Note: the PDK is modified. The flow below ran on ASAP7 with modified .lib files, in which the cells' delays, pin capacitances and power were randomly rescaled. The results are therefore not those of the original ASAP7. The other PDK files (.lef, .gds, wire RC) are unchanged.

==> config.mk <==
export PLATFORM = asap7
export DESIGN_NAME = apb_master
export DESIGN_NICKNAME = d
export VERILOG_FILES = /design/src/rtl/apb_pkg.sv /design/src/rtl/apb_timeout_cnt.sv /design/src/rtl/apb_master.sv
export SDC_FILE = /design/constraint.sdc
export NUM_CORES = 1
export LEC_CHECK = 0
export BUFFER_PORTS_ARGS = -buffer_cell BUFx2_ASAP7_75t_R
export CORE_UTILIZATION = 55
export CORNER = TC
export CTS_CLUSTER_DIAMETER = 15
export DETAILED_ROUTE_END_ITERATION = 6
export MAX_ROUTING_LAYER = M5
export PLACE_DENSITY = 0.92
export REMOVE_ABC_BUFFERS = 1
export SYNTH_ARGS = -nofsm -noshare
export SYNTH_HDL_FRONTEND = slang
export SYNTH_SLANG_ARGS = --single-unit
export TC_NLDM_LIB_FILES = /design/modified/asap7sc7p5t_AO_RVT_TT_nldm_211120.lib /design/modified/asap7sc7p5t_INVBUF_RVT_TT_nldm_220122.lib /design/modified/asap7sc7p5t_OA_RVT_TT_nldm_211120.lib /design/modified/asap7sc7p5t_SIMPLE_RVT_TT_nldm_211120.lib /design/modified/asap7sc7p5t_SEQ_RVT_TT_nldm_220123.lib
==> constraint.sdc <==
# times in ps, capacitances in fF
create_clock -name PCLK -period 560 [get_ports PCLK]
set_input_delay 28 -clock PCLK [delete_from_list [all_inputs] [get_ports PCLK]]
set_output_delay 28 -clock PCLK [all_outputs]
set_load 1 [all_outputs]
==> src/rtl/apb_pkg.sv <==
// Shared APB definitions for the master and its wait counter.
//   APB_ADDR_W / APB_DATA_W : bus widths
//   CNT_W                   : wait-counter width (covers TIMEOUT_CYCLES up to 255)
//   apb_state_e             : master FSM state encoding
package apb_pkg;
  localparam int APB_ADDR_W = 32;
  localparam int APB_DATA_W = 32;
  localparam int CNT_W      = 8;

  typedef enum logic [1:0] {
    ST_IDLE   = 2'd0,
    ST_SETUP  = 2'd1,
    ST_ACCESS = 2'd2,
    ST_RESP   = 2'd3
  } apb_state_e;
endpackage

==> src/rtl/apb_timeout_cnt.sv <==
// ACCESS-phase wait counter.
//   clk, rst : clock, synchronous active-high reset
//   clear    : force count to zero (held outside ACCESS)
//   enable   : count one more wait cycle
//   expired  : count equals TIMEOUT_CYCLES-1
module apb_timeout_cnt
  import apb_pkg::*;
#(
  parameter int TIMEOUT_CYCLES = 16
) (
  input  logic clk,
  input  logic rst,
  input  logic clear,
  input  logic enable,
  output logic expired
);

  logic [CNT_W-1:0] cnt_q;
  logic [CNT_W-1:0] cnt_d;

  assign expired = (cnt_q == CNT_W'(TIMEOUT_CYCLES - 1));

  // Saturates at the terminal count; the master leaves ACCESS on expiry anyway.
  always_comb begin
    cnt_d = cnt_q;
    if (clear) begin
      cnt_d = '0;
    end else if (enable && !expired) begin
      cnt_d = cnt_q + CNT_W'(1);
    end
  end

  always_ff @(posedge clk) begin
    if (rst) begin
      cnt_q <= '0;
    end else begin
      cnt_q <= cnt_d;
    end
  end

endmodule

==> src/rtl/apb_master.sv <==
// Single-outstanding APB master bridging a valid/ready command port to APB.
//   PCLK, PRESET             : clock, synchronous active-high reset
//   cmd_valid/ready/write/addr/wdata : request handshake and payload
//   rsp_valid/ready/rdata/err/timeout : response handshake and status
//   PSEL, PENABLE, PWRITE, PADDR, PWDATA : APB requester outputs
//   PRDATA, PREADY, PSLVERR  : APB completer inputs
//
// state  | meaning
// IDLE   | ready for a command; bus idle
// SETUP  | first PSEL cycle, PENABLE low
// ACCESS | PSEL and PENABLE high, waiting for PREADY or timeout
// RESP   | response held on rsp_* until consumed
module apb_master
  import apb_pkg::*;
#(
  parameter int TIMEOUT_CYCLES = 16
) (
  input  logic                  PCLK,
  input  logic                  PRESET,
  input  logic                  cmd_valid,
  output logic                  cmd_ready,
  input  logic                  cmd_write,
  input  logic [APB_ADDR_W-1:0] cmd_addr,
  input  logic [APB_DATA_W-1:0] cmd_wdata,
  output logic                  rsp_valid,
  input  logic                  rsp_ready,
  output logic [APB_DATA_W-1:0] rsp_rdata,
  output logic                  rsp_err,
  output logic                  rsp_timeout,
  output logic                  PSEL,
  output logic                  PENABLE,
  output logic                  PWRITE,
  output logic [APB_ADDR_W-1:0] PADDR,
  output logic [APB_DATA_W-1:0] PWDATA,
  input  logic [APB_DATA_W-1:0] PRDATA,
  input  logic                  PREADY,
  input  logic                  PSLVERR
);

  apb_state_e            state_q, state_d;
  logic                  pwrite_q, pwrite_d;
  logic [APB_ADDR_W-1:0] paddr_q, paddr_d;
  logic [APB_DATA_W-1:0] pwdata_q, pwdata_d;
  logic [APB_DATA_W-1:0] rdata_q, rdata_d;
  logic                  err_q, err_d;
  logic                  tmo_q, tmo_d;
  logic                  cnt_clear;
  logic                  cnt_enable;
  logic                  expired;

  // Counter rests at zero outside ACCESS so it always starts from 0 on entry.
  assign cnt_clear  = (state_q != ST_ACCESS);
  assign cnt_enable = (state_q == ST_ACCESS) && !PREADY;

  apb_timeout_cnt #(
    .TIMEOUT_CYCLES(TIMEOUT_CYCLES)
  ) u_timeout_cnt (
    .clk    (PCLK),
    .rst    (PRESET),
    .clear  (cnt_clear),
    .enable (cnt_enable),
    .expired(expired)
  );

  always_comb begin
    state_d  = state_q;
    pwrite_d = pwrite_q;
    paddr_d  = paddr_q;
    pwdata_d = pwdata_q;
    rdata_d  = rdata_q;
    err_d    = err_q;
    tmo_d    = tmo_q;
    unique case (state_q)
      ST_IDLE: begin
        if (cmd_valid) begin
          pwrite_d = cmd_write;
          paddr_d  = cmd_addr;
          pwdata_d = cmd_wdata;
          state_d  = ST_SETUP;
        end
      end
      ST_SETUP: begin
        state_d = ST_ACCESS;
      end
      ST_ACCESS: begin
        // PREADY wins over expiry in the terminal-count cycle.
        if (PREADY) begin
          rdata_d = pwrite_q ? '0 : PRDATA;
          err_d   = PSLVERR;
          tmo_d   = 1'b0;
          state_d = ST_RESP;
        end else if (expired) begin
          rdata_d = '0;
          err_d   = 1'b1;
          tmo_d   = 1'b1;
          state_d = ST_RESP;
        end
      end
      ST_RESP: begin
        if (rsp_ready) begin
          state_d = ST_IDLE;
        end
      end
      default: state_d = ST_IDLE;
    endcase
  end

  always_ff @(posedge PCLK) begin
    if (PRESET) begin
      state_q  <= ST_IDLE;
      pwrite_q <= 1'b0;
      paddr_q  <= '0;
      pwdata_q <= '0;
      rdata_q  <= '0;
      err_q    <= 1'b0;
      tmo_q    <= 1'b0;
    end else begin
      state_q  <= state_d;
      pwrite_q <= pwrite_d;
      paddr_q  <= paddr_d;
      pwdata_q <= pwdata_d;
      rdata_q  <= rdata_d;
      err_q    <= err_d;
      tmo_q    <= tmo_d;
    end
  end

  assign cmd_ready   = (state_q == ST_IDLE);
  assign rsp_valid   = (state_q == ST_RESP);
  assign PSEL        = (state_q == ST_SETUP) || (state_q == ST_ACCESS);
  assign PENABLE     = (state_q == ST_ACCESS);
  assign PWRITE      = pwrite_q;
  assign PADDR       = paddr_q;
  assign PWDATA      = pwdata_q;
  assign rsp_rdata   = rdata_q;
  assign rsp_err     = err_q;
  assign rsp_timeout = tmo_q;

endmodule

==> asap7_excerpts/config.mk <==
# From asap7/config.mk (excerpt)
# A value set with ?= is a default, which the design's own settings replace.
export DONT_USE_CELLS          = *x1p*_ASAP7* *xp*_ASAP7*
export DONT_USE_CELLS          += SDF* ICG*
export IO_PLACER_H             ?= M4
export IO_PLACER_V             ?= M5
export MIN_ROUTING_LAYER       ?= M2
export MIN_CLK_ROUTING_LAYER   ?= M4
export MAX_ROUTING_LAYER       ?= M7
==> asap7_excerpts/tech.lef <==
# From asap7/lef/asap7_tech_1x_201209.lef (excerpt)
LAYER M1
  TYPE ROUTING ;
  DIRECTION VERTICAL ;
  PITCH 0.036 ;
  WIDTH 0.018 ;
END M1
LAYER M2
  TYPE ROUTING ;
  DIRECTION HORIZONTAL ;
  WIDTH 0.018 ;
  PITCH 0.045 0.036 ;
END M2
LAYER M3
  TYPE ROUTING ;
  DIRECTION VERTICAL ;
  PITCH 0.036 ;
  WIDTH 0.018 ;
END M3
LAYER M4
  TYPE ROUTING ;
  DIRECTION HORIZONTAL ;
  PITCH 0.048 ;
  WIDTH 0.024 ;
END M4
LAYER M5
  TYPE ROUTING ;
  DIRECTION VERTICAL ;
  PITCH 0.048 ;
  WIDTH 0.024 ;
END M5
LAYER M6
  TYPE ROUTING ;
  DIRECTION HORIZONTAL ;
  PITCH 0.064 ;
  WIDTH 0.032 ;
END M6
LAYER M7
  TYPE ROUTING ;
  DIRECTION VERTICAL ;
  PITCH 0.064 ;
  WIDTH 0.032 ;
  TYPE ROUTING ;
  DIRECTION VERTICAL ;
END M7
# From asap7/lef/asap7sc7p5t_28_R_1x_220121a.lef (excerpt)
SITE asap7sc7p5t
  CLASS CORE ;
  SIZE 0.054 BY 0.270 ;
END asap7sc7p5t
==> asap7_excerpts/setRC.tcl <==
# From asap7/setRC.tcl (excerpt)
# Resistance in kohm and capacitance in fF, per um of wire. Final timing uses extracted values instead.
set_layer_rc -layer M2 -resistance 4.62311E-02 -capacitance 1.84542E-01
set_layer_rc -layer M3 -resistance 3.63251E-02 -capacitance 1.53955E-01
set_layer_rc -layer M4 -resistance 2.03083E-02 -capacitance 1.89434E-01
set_layer_rc -layer M5 -resistance 1.93005E-02 -capacitance 1.71593E-01
set_layer_rc -layer M6 -resistance 1.18619E-02 -capacitance 1.76146E-01
set_layer_rc -layer M7 -resistance 1.25311E-02 -capacitance 1.47030E-01
set_wire_rc -signal -resistance 3.23151E-02 -capacitance 1.73323E-01
set_wire_rc -clock -resistance 5.13971E-02 -capacitance 1.44549E-01
==> asap7_excerpts/modified/cells.lib <==
/* modified .lib (not the original values) */
/* An excerpt, not the whole library; the values are the modified ones that the flow read. It holds,
   for a selection of cell families, the type with the most instances after synthesis of the first
   run. Some cells of the worst setup path after layout of the first run are included. Some of that
   path's arcs have their delay table, with only the index points near the path's slews and loads.
   The other tables are samples, cut to their first index points. All files have the units and
   conditions of the first. Everything else is left out. */
/* /design/modified/asap7sc7p5t_AO_RVT_TT_nldm_211120.lib (modified) */
library (asap7sc7p5t_AO_RVT_TT_nldm_211120) {
  delay_model : table_lookup;
  capacitive_load_unit (1,ff);
  leakage_power_unit : "1pW";
  time_unit : "1ps";
  voltage_unit : "1V";
  input_threshold_pct_fall : 50;
  input_threshold_pct_rise : 50;
  nom_voltage : 0.7;
  output_threshold_pct_fall : 50;
  output_threshold_pct_rise : 50;
  slew_lower_threshold_pct_fall : 10;
  slew_lower_threshold_pct_rise : 10;
  slew_upper_threshold_pct_fall : 90;
  slew_upper_threshold_pct_rise : 90;
  lu_table_template (delay_template_7x7_x1) {
    variable_1 : input_net_transition;
    variable_2 : total_output_net_capacitance;
  }
  cell (AO21x1_ASAP7_75t_R) {
    area : 0.08748;
    leakage_power () {
      value : 214.759;
    }
    pin (Y) {
      direction : output;
      function : "(A1 * A2) + (B)";
      timing () {
        related_pin : "A1";
        timing_sense : positive_unate;
        timing_type : combinational;
        cell_rise (delay_template_7x7_x1) {
          index_1 ("5, 10, 20");
          index_2 ("0.72, 1.44");
          values ( \
            "19.1845, 22.9499", \
            "20.4592, 24.2228", \
            "22.8008, 26.5684" \
          );
        }
      }
    }
    pin (A1) {
      direction : input;
      capacitance : 0.650549;
      rise_capacitance : 0.650549;
      fall_capacitance : 0.64055;
    }
    pin (A2) {
      direction : input;
      capacitance : 0.666923;
      rise_capacitance : 0.666923;
      fall_capacitance : 0.666444;
    }
    pin (B) {
      direction : input;
      capacitance : 0.667762;
      rise_capacitance : 0.660477;
      fall_capacitance : 0.667762;
    }
  }
}
/* /design/modified/asap7sc7p5t_INVBUF_RVT_TT_nldm_220122.lib (modified) */
library (asap7sc7p5t_INVBUF_RVT_TT_nldm_211120) {
  lu_table_template (delay_template_7x7_x1) {
    variable_1 : input_net_transition;
    variable_2 : total_output_net_capacitance;
  }
  power_lut_template (power_template_7x7_x1) {
    variable_1 : input_transition_time;
    variable_2 : total_output_net_capacitance;
  }
  cell (BUFx2_ASAP7_75t_R) {
    area : 0.0729;
    leakage_power () {
      value : 203.275;
    }
    pin (Y) {
      direction : output;
      function : "A";
      timing () {
        related_pin : "A";
        timing_sense : positive_unate;
        timing_type : combinational;
        cell_fall (delay_template_7x7_x1) {
          index_1 ("80, 160");
          index_2 ("1.44, 2.88, 5.76");
          values ( \
            "29.3629, 31.9085, 36.0756", \
            "38.5821, 41.4036, 45.8726" \
          );
        }
      }
    }
    pin (A) {
      direction : input;
      capacitance : 0.577021;
      rise_capacitance : 0.577021;
      fall_capacitance : 0.576968;
    }
  }
  cell (BUFx3_ASAP7_75t_R) {
    area : 0.08748;
    pin (Y) {
      direction : output;
      function : "A";
      timing () {
        related_pin : "A";
        timing_sense : positive_unate;
        timing_type : combinational;
        cell_fall (delay_template_7x7_x1) {
          index_1 ("10, 20, 40");
          index_2 ("46.08, 92.16");
          values ( \
            "51.5741, 89.0498", \
            "54.1555, 91.6283", \
            "59.0132, 96.4778" \
          );
        }
      }
    }
    pin (A) {
      direction : input;
      capacitance : 0.679957;
      rise_capacitance : 0.679957;
      fall_capacitance : 0.679931;
    }
  }
  cell (INVx1_ASAP7_75t_R) {
    area : 0.04374;
    leakage_power () {
      value : 86.4584;
    }
    pin (Y) {
      direction : output;
      function : "!A";
      timing () {
        related_pin : "A";
        timing_sense : negative_unate;
        timing_type : combinational;
        cell_rise (delay_template_7x7_x1) {
          index_1 ("5, 10");
          index_2 ("0.72, 1.44, 2.88");
          values ( \
            "8.42672, 12.0063, 19.0021", \
            "10.6132, 14.1714, 21.1217" \
          );
        }
      }
      internal_power () {
        related_pin : "A";
        rise_power (power_template_7x7_x1) {
          index_1 ("5, 10");
          index_2 ("0.72, 1.44, 2.88");
          values ( \
            "0.0790244, 0.0810921, 0.0824889", \
            "0.075554, 0.0775047, 0.0781021" \
          );
        }
      }
    }
    pin (A) {
      direction : input;
      capacitance : 0.570334;
      rise_capacitance : 0.570334;
      fall_capacitance : 0.570075;
    }
  }
}
/* /design/modified/asap7sc7p5t_OA_RVT_TT_nldm_211120.lib (modified) */
library (asap7sc7p5t_OA_RVT_TT_nldm_211120) {
  lu_table_template (delay_template_7x7_x1) {
    variable_1 : input_net_transition;
    variable_2 : total_output_net_capacitance;
  }
  power_lut_template (power_template_7x7_x1) {
    variable_1 : input_transition_time;
    variable_2 : total_output_net_capacitance;
  }
  cell (OA211x2_ASAP7_75t_R) {
    area : 0.11664;
    leakage_power () {
      value : 194.889;
    }
    pin (Y) {
      direction : output;
      function : "(A1 * B * C) + (A2 * B * C)";
      timing () {
        related_pin : "A1";
        timing_sense : positive_unate;
        timing_type : combinational;
        cell_rise (delay_template_7x7_x1) {
          index_1 ("5, 10");
          index_2 ("1.44, 2.88, 5.76");
          values ( \
            "22.6628, 26.2695, 32.2912", \
            "23.8766, 27.4878, 33.5024" \
          );
        }
      }
      internal_power () {
        related_pin : "C";
        when : "(!A1 * A2 * B)";
        rise_power (power_template_7x7_x1) {
          index_1 ("5, 10");
          index_2 ("1.44, 2.88, 5.76");
          values ( \
            "0.105822, 0.109298, 0.113739", \
            "0.104713, 0.108267, 0.113014" \
          );
        }
      }
    }
    pin (A1) {
      direction : input;
      capacitance : 0.527139;
      rise_capacitance : 0.521773;
      fall_capacitance : 0.527139;
    }
    pin (A2) {
      direction : input;
      capacitance : 0.558261;
      rise_capacitance : 0.557983;
      fall_capacitance : 0.558261;
    }
    pin (B) {
      direction : input;
      capacitance : 0.425317;
      rise_capacitance : 0.425317;
      fall_capacitance : 0.418553;
    }
    pin (C) {
      direction : input;
      capacitance : 0.43681;
      rise_capacitance : 0.43681;
      fall_capacitance : 0.427524;
    }
  }
}
/* /design/modified/asap7sc7p5t_SIMPLE_RVT_TT_nldm_211120.lib (modified) */
library (asap7sc7p5t_SIMPLE_RVT_TT_nldm_211120) {
  lu_table_template (delay_template_7x7_x1) {
    variable_1 : input_net_transition;
    variable_2 : total_output_net_capacitance;
  }
  cell (AND2x2_ASAP7_75t_R) {
    area : 0.08748;
    pin (Y) {
      direction : output;
      function : "(A * B)";
      timing () {
        related_pin : "A";
        timing_sense : positive_unate;
        timing_type : combinational;
        cell_fall (delay_template_7x7_x1) {
          index_1 ("80, 160, 320");
          index_2 ("1.44, 2.88, 5.76");
          values ( \
            "57.5532, 62.2628, 69.9222", \
            "76.7536, 81.9663, 90.0939", \
            "103.236, 109.201, 118.198" \
          );
        }
      }
    }
    pin (A) {
      direction : input;
      capacitance : 0.488159;
      rise_capacitance : 0.488159;
      fall_capacitance : 0.474804;
    }
    pin (B) {
      direction : input;
      capacitance : 0.531585;
      rise_capacitance : 0.531285;
      fall_capacitance : 0.531585;
    }
  }
  cell (AND3x1_ASAP7_75t_R) {
    area : 0.08748;
    leakage_power () {
      value : 98.7448;
    }
    pin (Y) {
      direction : output;
      function : "(A * B * C)";
    }
    pin (A) {
      direction : input;
      capacitance : 0.595653;
      rise_capacitance : 0.594993;
      fall_capacitance : 0.595653;
    }
    pin (B) {
      direction : input;
      capacitance : 0.558545;
      rise_capacitance : 0.558545;
      fall_capacitance : 0.546512;
    }
    pin (C) {
      direction : input;
      capacitance : 0.557813;
      rise_capacitance : 0.557813;
      fall_capacitance : 0.54467;
    }
  }
  cell (NAND2x1_ASAP7_75t_R) {
    area : 0.08748;
    leakage_power () {
      value : 135.941;
    }
    pin (Y) {
      direction : output;
      function : "(!A) + (!B)";
      timing () {
        related_pin : "A";
        timing_sense : negative_unate;
        timing_type : combinational;
        cell_rise (delay_template_7x7_x1) {
          index_1 ("5, 10, 20");
          index_2 ("0.72, 1.44, 2.88");
          values ( \
            "10.1696, 13.0745, 18.7403", \
            "11.8506, 14.8509, 20.4979", \
            "15.4357, 18.3794, 24.0963" \
          );
        }
      }
    }
    pin (A) {
      direction : input;
      capacitance : 0.980281;
      rise_capacitance : 0.980281;
      fall_capacitance : 0.944431;
    }
    pin (B) {
      direction : input;
      capacitance : 0.980428;
      rise_capacitance : 0.978955;
      fall_capacitance : 0.980428;
    }
  }
  cell (NOR2x1_ASAP7_75t_R) {
    area : 0.08748;
    leakage_power () {
      value : 162.484;
    }
    pin (Y) {
      direction : output;
      function : "(!A * !B)";
      timing () {
        related_pin : "A";
        timing_sense : negative_unate;
        timing_type : combinational;
        cell_rise (delay_template_7x7_x1) {
          index_1 ("5, 10");
          index_2 ("0.72, 1.44, 2.88");
          values ( \
            "9.59102, 12.4904, 18.2021", \
            "11.1448, 14.0671, 19.8085" \
          );
        }
      }
    }
    pin (A) {
      direction : input;
      capacitance : 0.981333;
      rise_capacitance : 0.944468;
      fall_capacitance : 0.981333;
    }
    pin (B) {
      direction : input;
      capacitance : 0.996836;
      rise_capacitance : 0.996836;
      fall_capacitance : 0.994416;
    }
  }
  cell (OR3x1_ASAP7_75t_R) {
    area : 0.08748;
    leakage_power () {
      value : 163.986;
    }
    pin (Y) {
      direction : output;
      function : "(A) + (B) + (C)";
      timing () {
        related_pin : "A";
        timing_sense : positive_unate;
        timing_type : combinational;
        cell_rise (delay_template_7x7_x1) {
          index_1 ("5, 10");
          index_2 ("0.72, 1.44, 2.88");
          values ( \
            "10.6438, 13.092, 17.7446", \
            "11.9843, 14.4279, 19.0878" \
          );
        }
      }
    }
    pin (A) {
      direction : input;
      capacitance : 0.727556;
      rise_capacitance : 0.727556;
      fall_capacitance : 0.724977;
    }
    pin (B) {
      direction : input;
      capacitance : 0.680266;
      rise_capacitance : 0.666344;
      fall_capacitance : 0.680266;
    }
    pin (C) {
      direction : input;
      capacitance : 0.680618;
      rise_capacitance : 0.665397;
      fall_capacitance : 0.680618;
    }
  }
  cell (XOR2x2_ASAP7_75t_R) {
    area : 0.16038;
    leakage_power () {
      value : 251.26;
    }
    pin (Y) {
      direction : output;
      function : "(A * !B) + (!A * B)";
      timing () {
        related_pin : "A";
        timing_sense : positive_unate;
        timing_type : combinational;
        when : "!B";
        cell_rise (delay_template_7x7_x1) {
          index_1 ("5, 10, 20");
          index_2 ("1.44, 2.88");
          values ( \
            "22.6214, 26.4579", \
            "23.806, 27.6399", \
            "26.0026, 29.8185" \
          );
        }
      }
    }
    pin (A) {
      direction : input;
      capacitance : 0.884004;
      rise_capacitance : 0.805581;
      fall_capacitance : 0.884004;
    }
    pin (B) {
      direction : input;
      capacitance : 0.93315;
      rise_capacitance : 0.93315;
      fall_capacitance : 0.925764;
    }
  }
}
/* /design/modified/asap7sc7p5t_SEQ_RVT_TT_nldm_220123.lib (modified) */
library (asap7sc7p5t_SEQ_RVT_TT_nldm_220123) {
  lu_table_template (delay_template_7x7) {
    variable_1 : input_net_transition;
    variable_2 : total_output_net_capacitance;
  }
  power_lut_template (passive_power_template_7x1) {
    variable_1 : input_transition_time;
  }
  cell (DFFHQNx1_ASAP7_75t_R) {
    area : 0.2916;
    leakage_power () {
      value : 275.684;
    }
    pin (QN) {
      direction : output;
      function : "IQN";
      timing () {
        related_pin : "CLK";
        timing_sense : non_unate;
        timing_type : rising_edge;
        cell_fall (delay_template_7x7) {
          index_1 ("20, 40");
          index_2 ("5.76, 11.52, 23.04");
          values ( \
            "77.9118, 98.9582, 137.885", \
            "83.6543, 104.716, 143.632" \
          );
        }
      }
    }
    pin (CLK) {
      direction : input;
      capacitance : 0.598167;
      rise_capacitance : 0.597828;
      fall_capacitance : 0.598167;
      internal_power () {
        when : "(!D * !QN)";
        fall_power (passive_power_template_7x1) {
          index_1 ("5, 10, 20");
          values ( \
            "0.436116, 0.433508, 0.429025" \
          );
        }
      }
    }
    pin (D) {
      direction : input;
      capacitance : 0.704116;
      rise_capacitance : 0.704116;
      fall_capacitance : 0.70019;
    }
    ff (IQN,IQNN) {
      clocked_on : "CLK";
      next_state : "!D";
    }
  }
}
Results with the modified .lib:
### The excerpt's cells in the synthesized netlist of the first run

Cells by type:

| cell type | count | area of all instances (um2) |
|---|---|---|
| INVx1 | 135 | 5.905 |
| DFFHQNx1 | 109 | 31.784 |
| OA211x2 | 67 | 7.815 |
| AO21x1 | 67 | 5.861 |
| BUFx2 | 41 | 2.989 |
| NOR2x1 | 33 | 2.887 |
| AND3x1 | 7 | 0.612 |
| OR3x1 | 5 | 0.437 |
| BUFx3 | 4 | 0.350 |
| NAND2x1 | 4 | 0.350 |
| AND2x2 | 3 | 0.262 |
| XOR2x2 | 2 | 0.321 |
| types not in the excerpt (16) | 88 | 10.848 |
| all cells | 565 | 70.421 |

### Worst setup path after layout of the first run, arc by arc

Loads are pin plus wire capacitance. Wire resistance can move a delay away from a plain table lookup.

| launch | value |
|---|---|
| path kind | reg-to-output |
| launch clock arrival | 49.8 ps |

Arcs:

| cell type | timing arc | edge in and out | input wire delay (ps) | input slew (ps) | load capacitance (fF) | cell delay (ps) | arrival at the output (ps) |
|---|---|---|---|---|---|---|---|
| DFFHQNx1 | CLK->QN | rise->fall | 0.0 | 24.9 | 9.78 | 93.6 | 143.4 |
| AND2x2 | A->Y | fall->fall | 0.7 | 84.8 | 2.22 | 61.2 | 205.3 |
| BUFx3 | A->Y | fall->fall | 0.2 | 20.8 | 55.66 | 41.4 | 246.9 |
| BUFx2 | A->Y | fall->fall | 39.5 | 159.4 | 1.27 | 38.2 | 324.6 |

| end of the path | value |
|---|---|
| data arrival time | 324.7 ps |
| data required time | 532.0 ps |
| slack | 207.3 ps |

Results with the modified .lib:
==> results of run 1 <==
## worst reg2reg max path, delay by kind of cell (launching register included)
kind / cells / stage delay (ps)
buf+inv: 1 / 42
compound gates: 2 / 127
flops: 1 / 94
simple gates: 1 / 62
## worst paths after layout
check / slack, ps / cells past startpoint / to / start
setup reg to reg: 232 / 4 / PADDR[26] / state_q[1]
hold reg to reg: 64 / 1 / u_timeout_cnt.cnt_q[3] / u_timeout_cnt.cnt_q[3]
hold / removal: 9 / 4 / state_q[1] / PRESET
setup / recovery: 207 / 3 / cmd_ready / state_q[1]
## logic make-up after synthesis
logic type,count (synthesis),share of synthesized area (%)
and+or+nand+nor,67,9.05
xor gates and xnor gates,2,0.455
DFF,109,45.1
AOI/OAI and AO/OA,206,32.2
buffers and inverters,181,13.2
## cells in the mapped netlist, drive strengths merged
cell type  instances
INV              136
DFFHQN           109
AO21              67
OA211             67
BUF               45
NOR2              33
OA21              33
OAI22             32
AND3              10
OR3                5
OR4                5
NAND2              4
OAI21              4
AND2               3
AOI21              2
NOR3               2
OR2                2
OR5                2
XOR2               2
AND4               1
AO31               1
## through the flow
stage	hold WS (ps)	area, um^2	total power, mW
after global routing	6.66	91.4	0.460
after floorplan	25.4	67.1	0.282
final	8.63	91.4	0.445
after global placement	42.4	85.0	0.320
after CTS	6.43	91.4	0.445
after detailed placement	42.3	85.0	0.323
## registers in the layout (all words and copies together) (netlist names)
name                 cells
state_q                  2
rsp_err                  1
rsp_timeout              1
rsp_rdata               32
PWRITE                   1
u_timeout_cnt.cnt_q      8
PWDATA                  32
PADDR                   32
## area by class of cell
cell class / count / area [um^2]
timing repair buffer: 278 / 20.4
fill: 565 / 33.5
clock inverter: 2 / 0.131
clock buffer: 12 / 1.44
tap: 82 / 2.39
sequential: 109 / 31.8
multi-input combinational: 275 / 29.3
inverter: 136 / 5.98
## power by group
| group | internal [mW] | switching (mW) | total [mW] | leakage, nW |
|---|---|---|---|---|
| combinational | 0.0495 | 0.0688 | 0.118 | 81.2 |
| sequential | 0.196 | 0.0106 | 0.207 | 29.3 |
| clock | 0.0377 | 0.0827 | 0.120 | 2.93 |
## routing by layer
metal  GRT usage [%]  vias up  wire length [um]
M7                 -        -                 0
M6                 -        0                 0
M5              4.04        0                71
M4              4.99       81               237
M3              21.8      503               777
M2              27.8     2999               652
M1                 -     2344                 -
## repair_timing
item	4_1_cts	5_1_grt
endpoints found under the setup margin	0	0
endpoints found under the hold margin	66	0
setup buffers	0	0
hold buffers	67	0
==> flow_summary.json, run 1 <==
{
  "dp_hpwl_mm": 1.17,
  "clk_pin_slew_ps": 25,
  "drc_errors": 0,
  "globalplace.congestion": 0.593,
  "max_clock_freq_mhz": 2830,
  "drv_cap": 0,
  "cp_data_arrival_time_ps": 325,
  "fp.dieW_um": 13.3,
  "grt_pass1_vias": 5694,
  "syn_area_per_cell_um2": 0.125,
  "syn-cell-area_um2": 70.4,
  "timing.final.crit_period_ps": 353,
  "crit_slowest_cell": "DFFHQNx1",
  "cp-end-kind": "output port",
  "areaGrowthSynthToFinish_pct": 29.8,
  "drt-wirelength-per-cell_um": 1.95,
  "grt_pass1_wl_mm": 2.77,
  "io_pins": 206,
  "drive_above_1_share_pct": 50.2,
  "die_h_um": 13.3,
  "final_core_util_pct": 73.2,
  "grt_max_degree": 68,
  "wl_mm": 1.74,
  "io_buffers": 205,
  "clk_latency_ps": 50,
  "slew_violations": 0,
  "post-route-period-util_pct": 63.0,
  "clock_skew_ps": 4.36,
  "yosys.area.top_type": "DFFHQNx1",
  "final_common_cell": "BUFx2",
  "stdcell_count": 894,
  "cellLeakagePower_nw": 113,
  "critPathLaunchType": "flip-flop",
  "tightest_slew_ps": 216,
  "core-area_um2": 125,
  "status": "complete, no violations",
  "powerDensity_mw_per_mm2": 4870,
  "cp_num_buf_inv": 2,
  "clockRootBuffer": "BUFx4",
  "finalHoldViolCount": 0,
  "cts_resized": 0,
  "layout.nets": 912,
  "cp_cell_sequence": "AND2x2 > BUFx3 > BUFx2",
  "setup_viol": 0,
  "cts.sinks": 109,
  "drt_pass1_iterations": 3,
  "critical_path_class": "flip-flop to output port",
  "crit_path_max_incr_delay_ps": 94,
  "start_util_pct": 56.4,
  "synth-seq-cells": 109,
  "antenna_cells": 0,
  "dp_cells": 813,
  "slew_headroom_pct": 32.4,
  "crit_required_ps": 532,
  "num_rows": 41,
  "cts_max_level": 3,
  "drt-initial-drc-count": 147,
  "ys.warnings.count": 1,
  "yosysTopAreaCellShare_pct": 45.1,
  "cp_top_family": "flip-flops",
  "die-area_um2": 177,
  "hp-class": "input pin to flip-flop",
  "most-common-layout-cells": "BUFx2, INVx1, DFFHQNx1",
  "layout_setup_ws_ps": 207,
  "clk_path_buf_depth": 2,
  "grt-ovfl-total": 0,
  "cts_tree": "done",
  "synth.top_cells.by_area": "DFFHQNx1, OA211x2, INVx1",
  "ys_seq_area_share_pct": 45.1,
  "synthDistinctLibCells": 28,
  "vdd_drop_max_v": 0.00462,
  "postRouteAntennaNets": 0,
  "dr_total_vias": 5927,
  "cts_made_buffers": 9,
  "pre_cts_ws_ps": 243,
  "critPathMaxFanout": 67,
  "rsz0062_at_grt": "false",
  "syn_inst": 565,
  "viasPerCell": 6.63,
  "grt_util_all_layers_pct": 15.5,
  "setup_tns_ps": 0
}
Note: power is estimated with default switching activity, not from simulation.
==> run 2, diff against run 1 <==
Settings changed: CORE_UTILIZATION 55 to 51, PLACE_DENSITY 0.92 to 0.87.
Clock period 560 ps to 330 ps, I/O delays scaled along.
Results with the modified .lib:
==> run 2 against run 1 <==
Against the previous run:
- hold slack worse by 3.3 ps
- core utilization up 0.62 points
- clock-buffer cell count down 1
- final area up 9.8%
- power up 79%
- global-route usage up 0.86 points
- die area up 6.6%
- register-to-register slack worse by 180 ps
- sequential share of layout area down 3.1 points
- combinational power up 92%
==> flow_summary.json, run 2 (synthesized netlist as in run 1, its figures left out) <==
{
  "cp_cell_sequence": "AND4x2 > AO31x2 > BUFx3 > NOR2x1 > OA21x2",
  "cts_made_buffers": 9,
  "post-cts-setup-buffers": 0,
  "drt-wirelength-per-cell_um": 1.93,
  "viasPerCell": 6.48,
  "powerDensity_mw_per_mm2": 7930,
  "drt_pass1_iterations": 3,
  "post-route-period-util_pct": 83.1,
  "grt_util_all_layers_pct": 16.4,
  "critPathLaunch": "u_timeout_cnt.cnt_q[5]",
  "timing.final.crit_period_ps": 274,
  "io_pins": 206,
  "dp_hpwl_mm": 1.17,
  "place_area_um2": 86.1,
  "cts_tree": "done",
  "hp-class": "input pin to flip-flop",
  "num_rows": 43,
  "grt-ovfl-total": 0,
  "finalInstanceArea_um2": 100,
  "highest-signal-layer": "M5",
  "vdd_drop_max_v": 0.00414,
  "cp_data_arrival_time_ps": 322,
  "die-area_um2": 189,
  "critical_path_class": "flip-flop to flip-flop",
  "crit_required_ps": 378,
  "fp.dieW_um": 13.8,
  "critPathLaunchType": "flip-flop",
  "layout.nets": 1018,
  "wl_m3_um": 912,
  "rsz0062_at_grt": "false",
  "status": "complete, no violations",
  "wl_mm": 1.94,
  "hp-start": "PRESET",
  "clk_pin_slew_ps": 27,
  "cellLeakagePower_nw": 127,
  "drv_cap": 0,
  "clockRootBuffer": "BUFx4",
  "finalHoldViolCount": 0,
  "pre_cts_ws_ps": 63.1,
  "drive_above_1_share_pct": 56.1,
  "cts_max_level": 3,
  "slew_headroom_pct": 35.3,
  "final_core_util_pct": 73.8,
  "antenna_cells": 0,
  "grt_pass1_vias": 6383,
  "tightest_slew_ps": 207,
  "clk_latency_ps": 51,
  "wl_m2_um": 721,
  "postRouteAntennaNets": 0,
  "grt_pass1_wl_mm": 3.13,
  "crit_path_max_incr_delay_ps": 75,
  "final_common_cell": "BUFx2",
  "cp-end-kind": "flip-flop",
  "cts.sinks": 109,
  "grt_max_degree": 101,
  "setup_viol": 0,
  "start_util_pct": 51.8,
  "io_buffers": 205,
  "dr_total_vias": 6516,
  "areaGrowthSynthToFinish_pct": 42.5,
  "holdWs_ps": 5.32,
  "drc_errors": 0,
  "layout_setup_ws_ps": 55.9,
  "wl_m4_um": 226,
  "critPathMaxFanout": 11,
  "most-common-layout-cells": "BUFx2, INVx1, DFFHQNx1",
  "clock_skew_ps": 4.28,
  "slew_violations": 0,
  "die_h_um": 13.8,
  "core-area_um2": 136,
  "clk_path_buf_depth": 2,
  "reg2reg_from": "u_timeout_cnt.cnt_q[5]",
  "crit_slowest_cell": "DFFHQNx1",
  "globalplace.congestion": 0.656,
  "p_total_uw": 796,
  "max_clock_freq_mhz": 3650,
  "drt-initial-drc-count": 167
}
[run 2: changes by cell type in the layout (fill, tap and decap cells not counted)]
cell          change
BUFx2            +98
BUFx3             +2
BUFx4             -1
BUFx6f            +6
CKINVDCx5p33      +2
INVx6             +1
[run 2: power breakdown]
group	switching, mW	internal (mW)	leakage (nW)
Combinational	0.127	0.0990	94.1
Clock	0.156	0.0643	3.50
Sequential	0.0168	0.332	29.3
Total	0.300	0.496	127
[run 2: worst max-delay path, delay by kind of cell (launching register included)]
| family | cells | cell delay (ps) |
|---|---|---|
| AO/OA/AOI/OAI | 2 | 76 |
| buffers and inverters | 1 | 33 |
| flip-flops | 1 | 75 |
| AND/OR/NAND/NOR | 2 | 82 |
[run 2: per-layer routing]
layer | global-route usage, % | up-vias
M1 | - | 2558
M2 | 28.7 | 3333
M3 | 24.7 | 534
M4 | 3.91 | 91
M5 | 4.06 | 0
M6 | - | 0
M7 | - | -
[run 2: cell type report]
cell class                      count  area [um^2]
Sequential cell                   109         31.8
Clock inverter                      5        0.889
Tap cell                           86         2.51
Clock buffer                       11         1.34
Multi-Input combinational cell    275         29.3
Inverter                          136         5.98
Timing Repair Buffer              384         28.5
Fill cell                         529         35.7
[run 2: stage by stage]
stage	instances	TNS (ps)
after global routing	1006	0
after CTS	1006	0
final	1006	0
after global placement	825	0
after detailed placement	825	0
after floorplan	520	-15191
[run 2: final timing paths]
path / end / slack [ps] / depth (start not counted)
worst max-delay path: rsp_rdata[29] / 56 / 5
worst min-delay path: state_q[1] / 5 / 5
worst max register to register: rsp_rdata[29] / 56 / 5
worst min register to register: u_timeout_cnt.cnt_q[3] / 63 / 1
[run 2: timing repair]
item | in CTS | in global routing
hold buffers | 165 | 0
hold endpoints to repair | 98 | 0
resized for setup | 0 | 0
==> run 3, diff against run 2 <==
Settings changed: CORE_UTILIZATION 51 to 46, PLACE_DENSITY 0.87 to 0.83.
Clock period 330 ps to 250 ps, I/O delays scaled along.
Results with the modified .lib:
==> run 3 against run 2 <==
Against the previous run:
- the flow now finishes with violations (negative setup slack)
- register-to-register slack lost 59 ps
- via count grew 1.2%
- setup slack lost 59 ps
- clock power grew 20%
- routed wire length grew 0.57%
- sequential share of layout area shrank 0.10 points
- critical path depth is the same
- die area grew 9.3%
- critical endpoint is now PWDATA[13]
- largest cell class unchanged
==> flow_summary.json, run 3 (synthesized netlist as in run 1, its figures left out) <==
{
  "cts_tree": "done",
  "globalplace.congestion": 0.642,
  "critPathLaunchType": "flip-flop",
  "critPathMaxFanout": 58,
  "powerDensity_mw_per_mm2": 10200,
  "tightest_slew_ps": 160,
  "post-route-period-util_pct": 101,
  "vdd_drop_max_v": 0.00421,
  "antenna_cells": 0,
  "core-area_um2": 150,
  "grt_use_m4_pct": 3.92,
  "drt_pass1_iterations": 4,
  "clock_skew_ps": 4.04,
  "holdWs_ps": 3.52,
  "most-common-layout-cells": "BUFx2, INVx1, DFFHQNx1",
  "max_clock_freq_mhz": 3950,
  "reg2regPathDepth": 5,
  "cts_max_level": 3,
  "num_rows": 45,
  "holdPathStages": 5,
  "rsz0062_at_grt": "true",
  "final_common_cell": "BUFx2",
  "use_m3_pct": 22.1,
  "areaGrowthSynthToFinish_pct": 43.0,
  "status": "finished, violations left",
  "finalHoldViolCount": 0,
  "io_buffers": 205,
  "cp-end-kind": "flip-flop",
  "clk_latency_ps": 51,
  "drt-initial-drc-count": 198,
  "fp.dieW_um": 14.4,
  "grt-ovfl-total": 0,
  "grt_pass1_vias": 6438,
  "grtUsagem2_pct": 25.8,
  "clockRootBuffer": "BUFx4",
  "drive_above_1_share_pct": 56.5,
  "clk_path_buf_depth": 2,
  "wl_mm": 1.95,
  "slew_violations": 0,
  "io_pins": 206,
  "cellLeakagePower_nw": 129,
  "critical_path_class": "flip-flop to flip-flop",
  "cts_made_buffers": 9,
  "timing.final.crit_period_ps": 253,
  "dr_total_vias": 6593,
  "die_h_um": 14.4,
  "drv_cap": 0,
  "die-area_um2": 207,
  "drc_errors": 0,
  "grt_pass1_wl_mm": 3.11,
  "violations": "negative setup slack",
  "start_util_pct": 47.1,
  "postRouteAntennaNets": 0,
  "drt-wirelength-per-cell_um": 1.92,
  "viasPerCell": 6.48,
  "dp_hpwl_mm": 1.19,
  "nFillCells": 605,
  "cts.sinks": 109,
  "layout_setup_ws_ps": -3.30,
  "slew_headroom_pct": 49.9,
  "grt_max_degree": 101,
  "crit_required_ps": 297,
  "cp_data_arrival_time_ps": 300,
  "clk_pin_slew_ps": 25,
  "hp-class": "input pin to flip-flop",
  "layout.nets": 1026,
  "setup_viol": 4,
  "grt_busiest_layer": "M2",
  "final_core_util_pct": 67.3,
  "grt_util_all_layers_pct": 14.8
}
==> run 3: what timing repair did <==
item	CTS	global route
hold buffers	166	0
pin swaps	1	3
endpoints found under the hold margin	99	0
endpoints found under the setup margin	2	35
gates resized for setup	0	7
setup buffers	2	2
==> run 3: final timing paths <==
kind,from,end,slack [ps]
setup / recovery,state_q[1],PWDATA[13],-3
hold reg to reg,u_timeout_cnt.cnt_q[3],u_timeout_cnt.cnt_q[3],62
hold / removal,PRESET,state_q[1],4
setup reg to reg,state_q[1],PWDATA[13],-3
==> run 3: worst max-delay path, stage by stage (launching register included) <==
cell and delay, ps:
DFFHQNx1 61, BUFx3 20, AND2x2 34, BUFx10 24, AO21x1 45, OA211x2 33
==> run 3: layout make-up <==
type / instances / area (um^2) / area share (%)
repair buffers: 392 / 29.5 / 29.3
multi-input cells: 275 / 29.3 / 29.1
clock inverters: 5 / 0.437 / 0.434
inverters: 136 / 5.99 / 5.95
well taps: 90 / 2.62 / 2.61
flip-flops and latches: 109 / 31.8 / 31.6
clock buffers: 10 / 1.02 / 1.01
==> run 3: report_power, final <==
group,leakage (nW),switching (mW),total [mW],internal (mW)
Combinational,97.0,0.169,0.303,0.134
Sequential,29.3,0.0213,0.460,0.439
Clock,2.64,0.200,0.263,0.0632
==> run 3: metal layers <==
metal | part of all wire [%] | wire length (um)
M2 | 36 | 709
M3 | 47 | 908
M4 | 13 | 252
M5 | 4.1 | 79
M6 | 0 | 0
M7 | 0 | 0
==> run 3: metrics by stage <==
stage	instances	area (um^2)	worst slack (ps)	TNS, ps	total power, mW
final	1017	101	-3.30	-5.30	1.03
after global routing	1017	101	-3.50	-20.6	1.06
after CTS	1015	100	0.325	0	1.02
after detailed placement	832	86.6	-2.40	-2.40	0.730
after global placement	832	86.6	-0.755	-0.755	0.725
after floorplan	520	67.1	-292	-23776	0.631
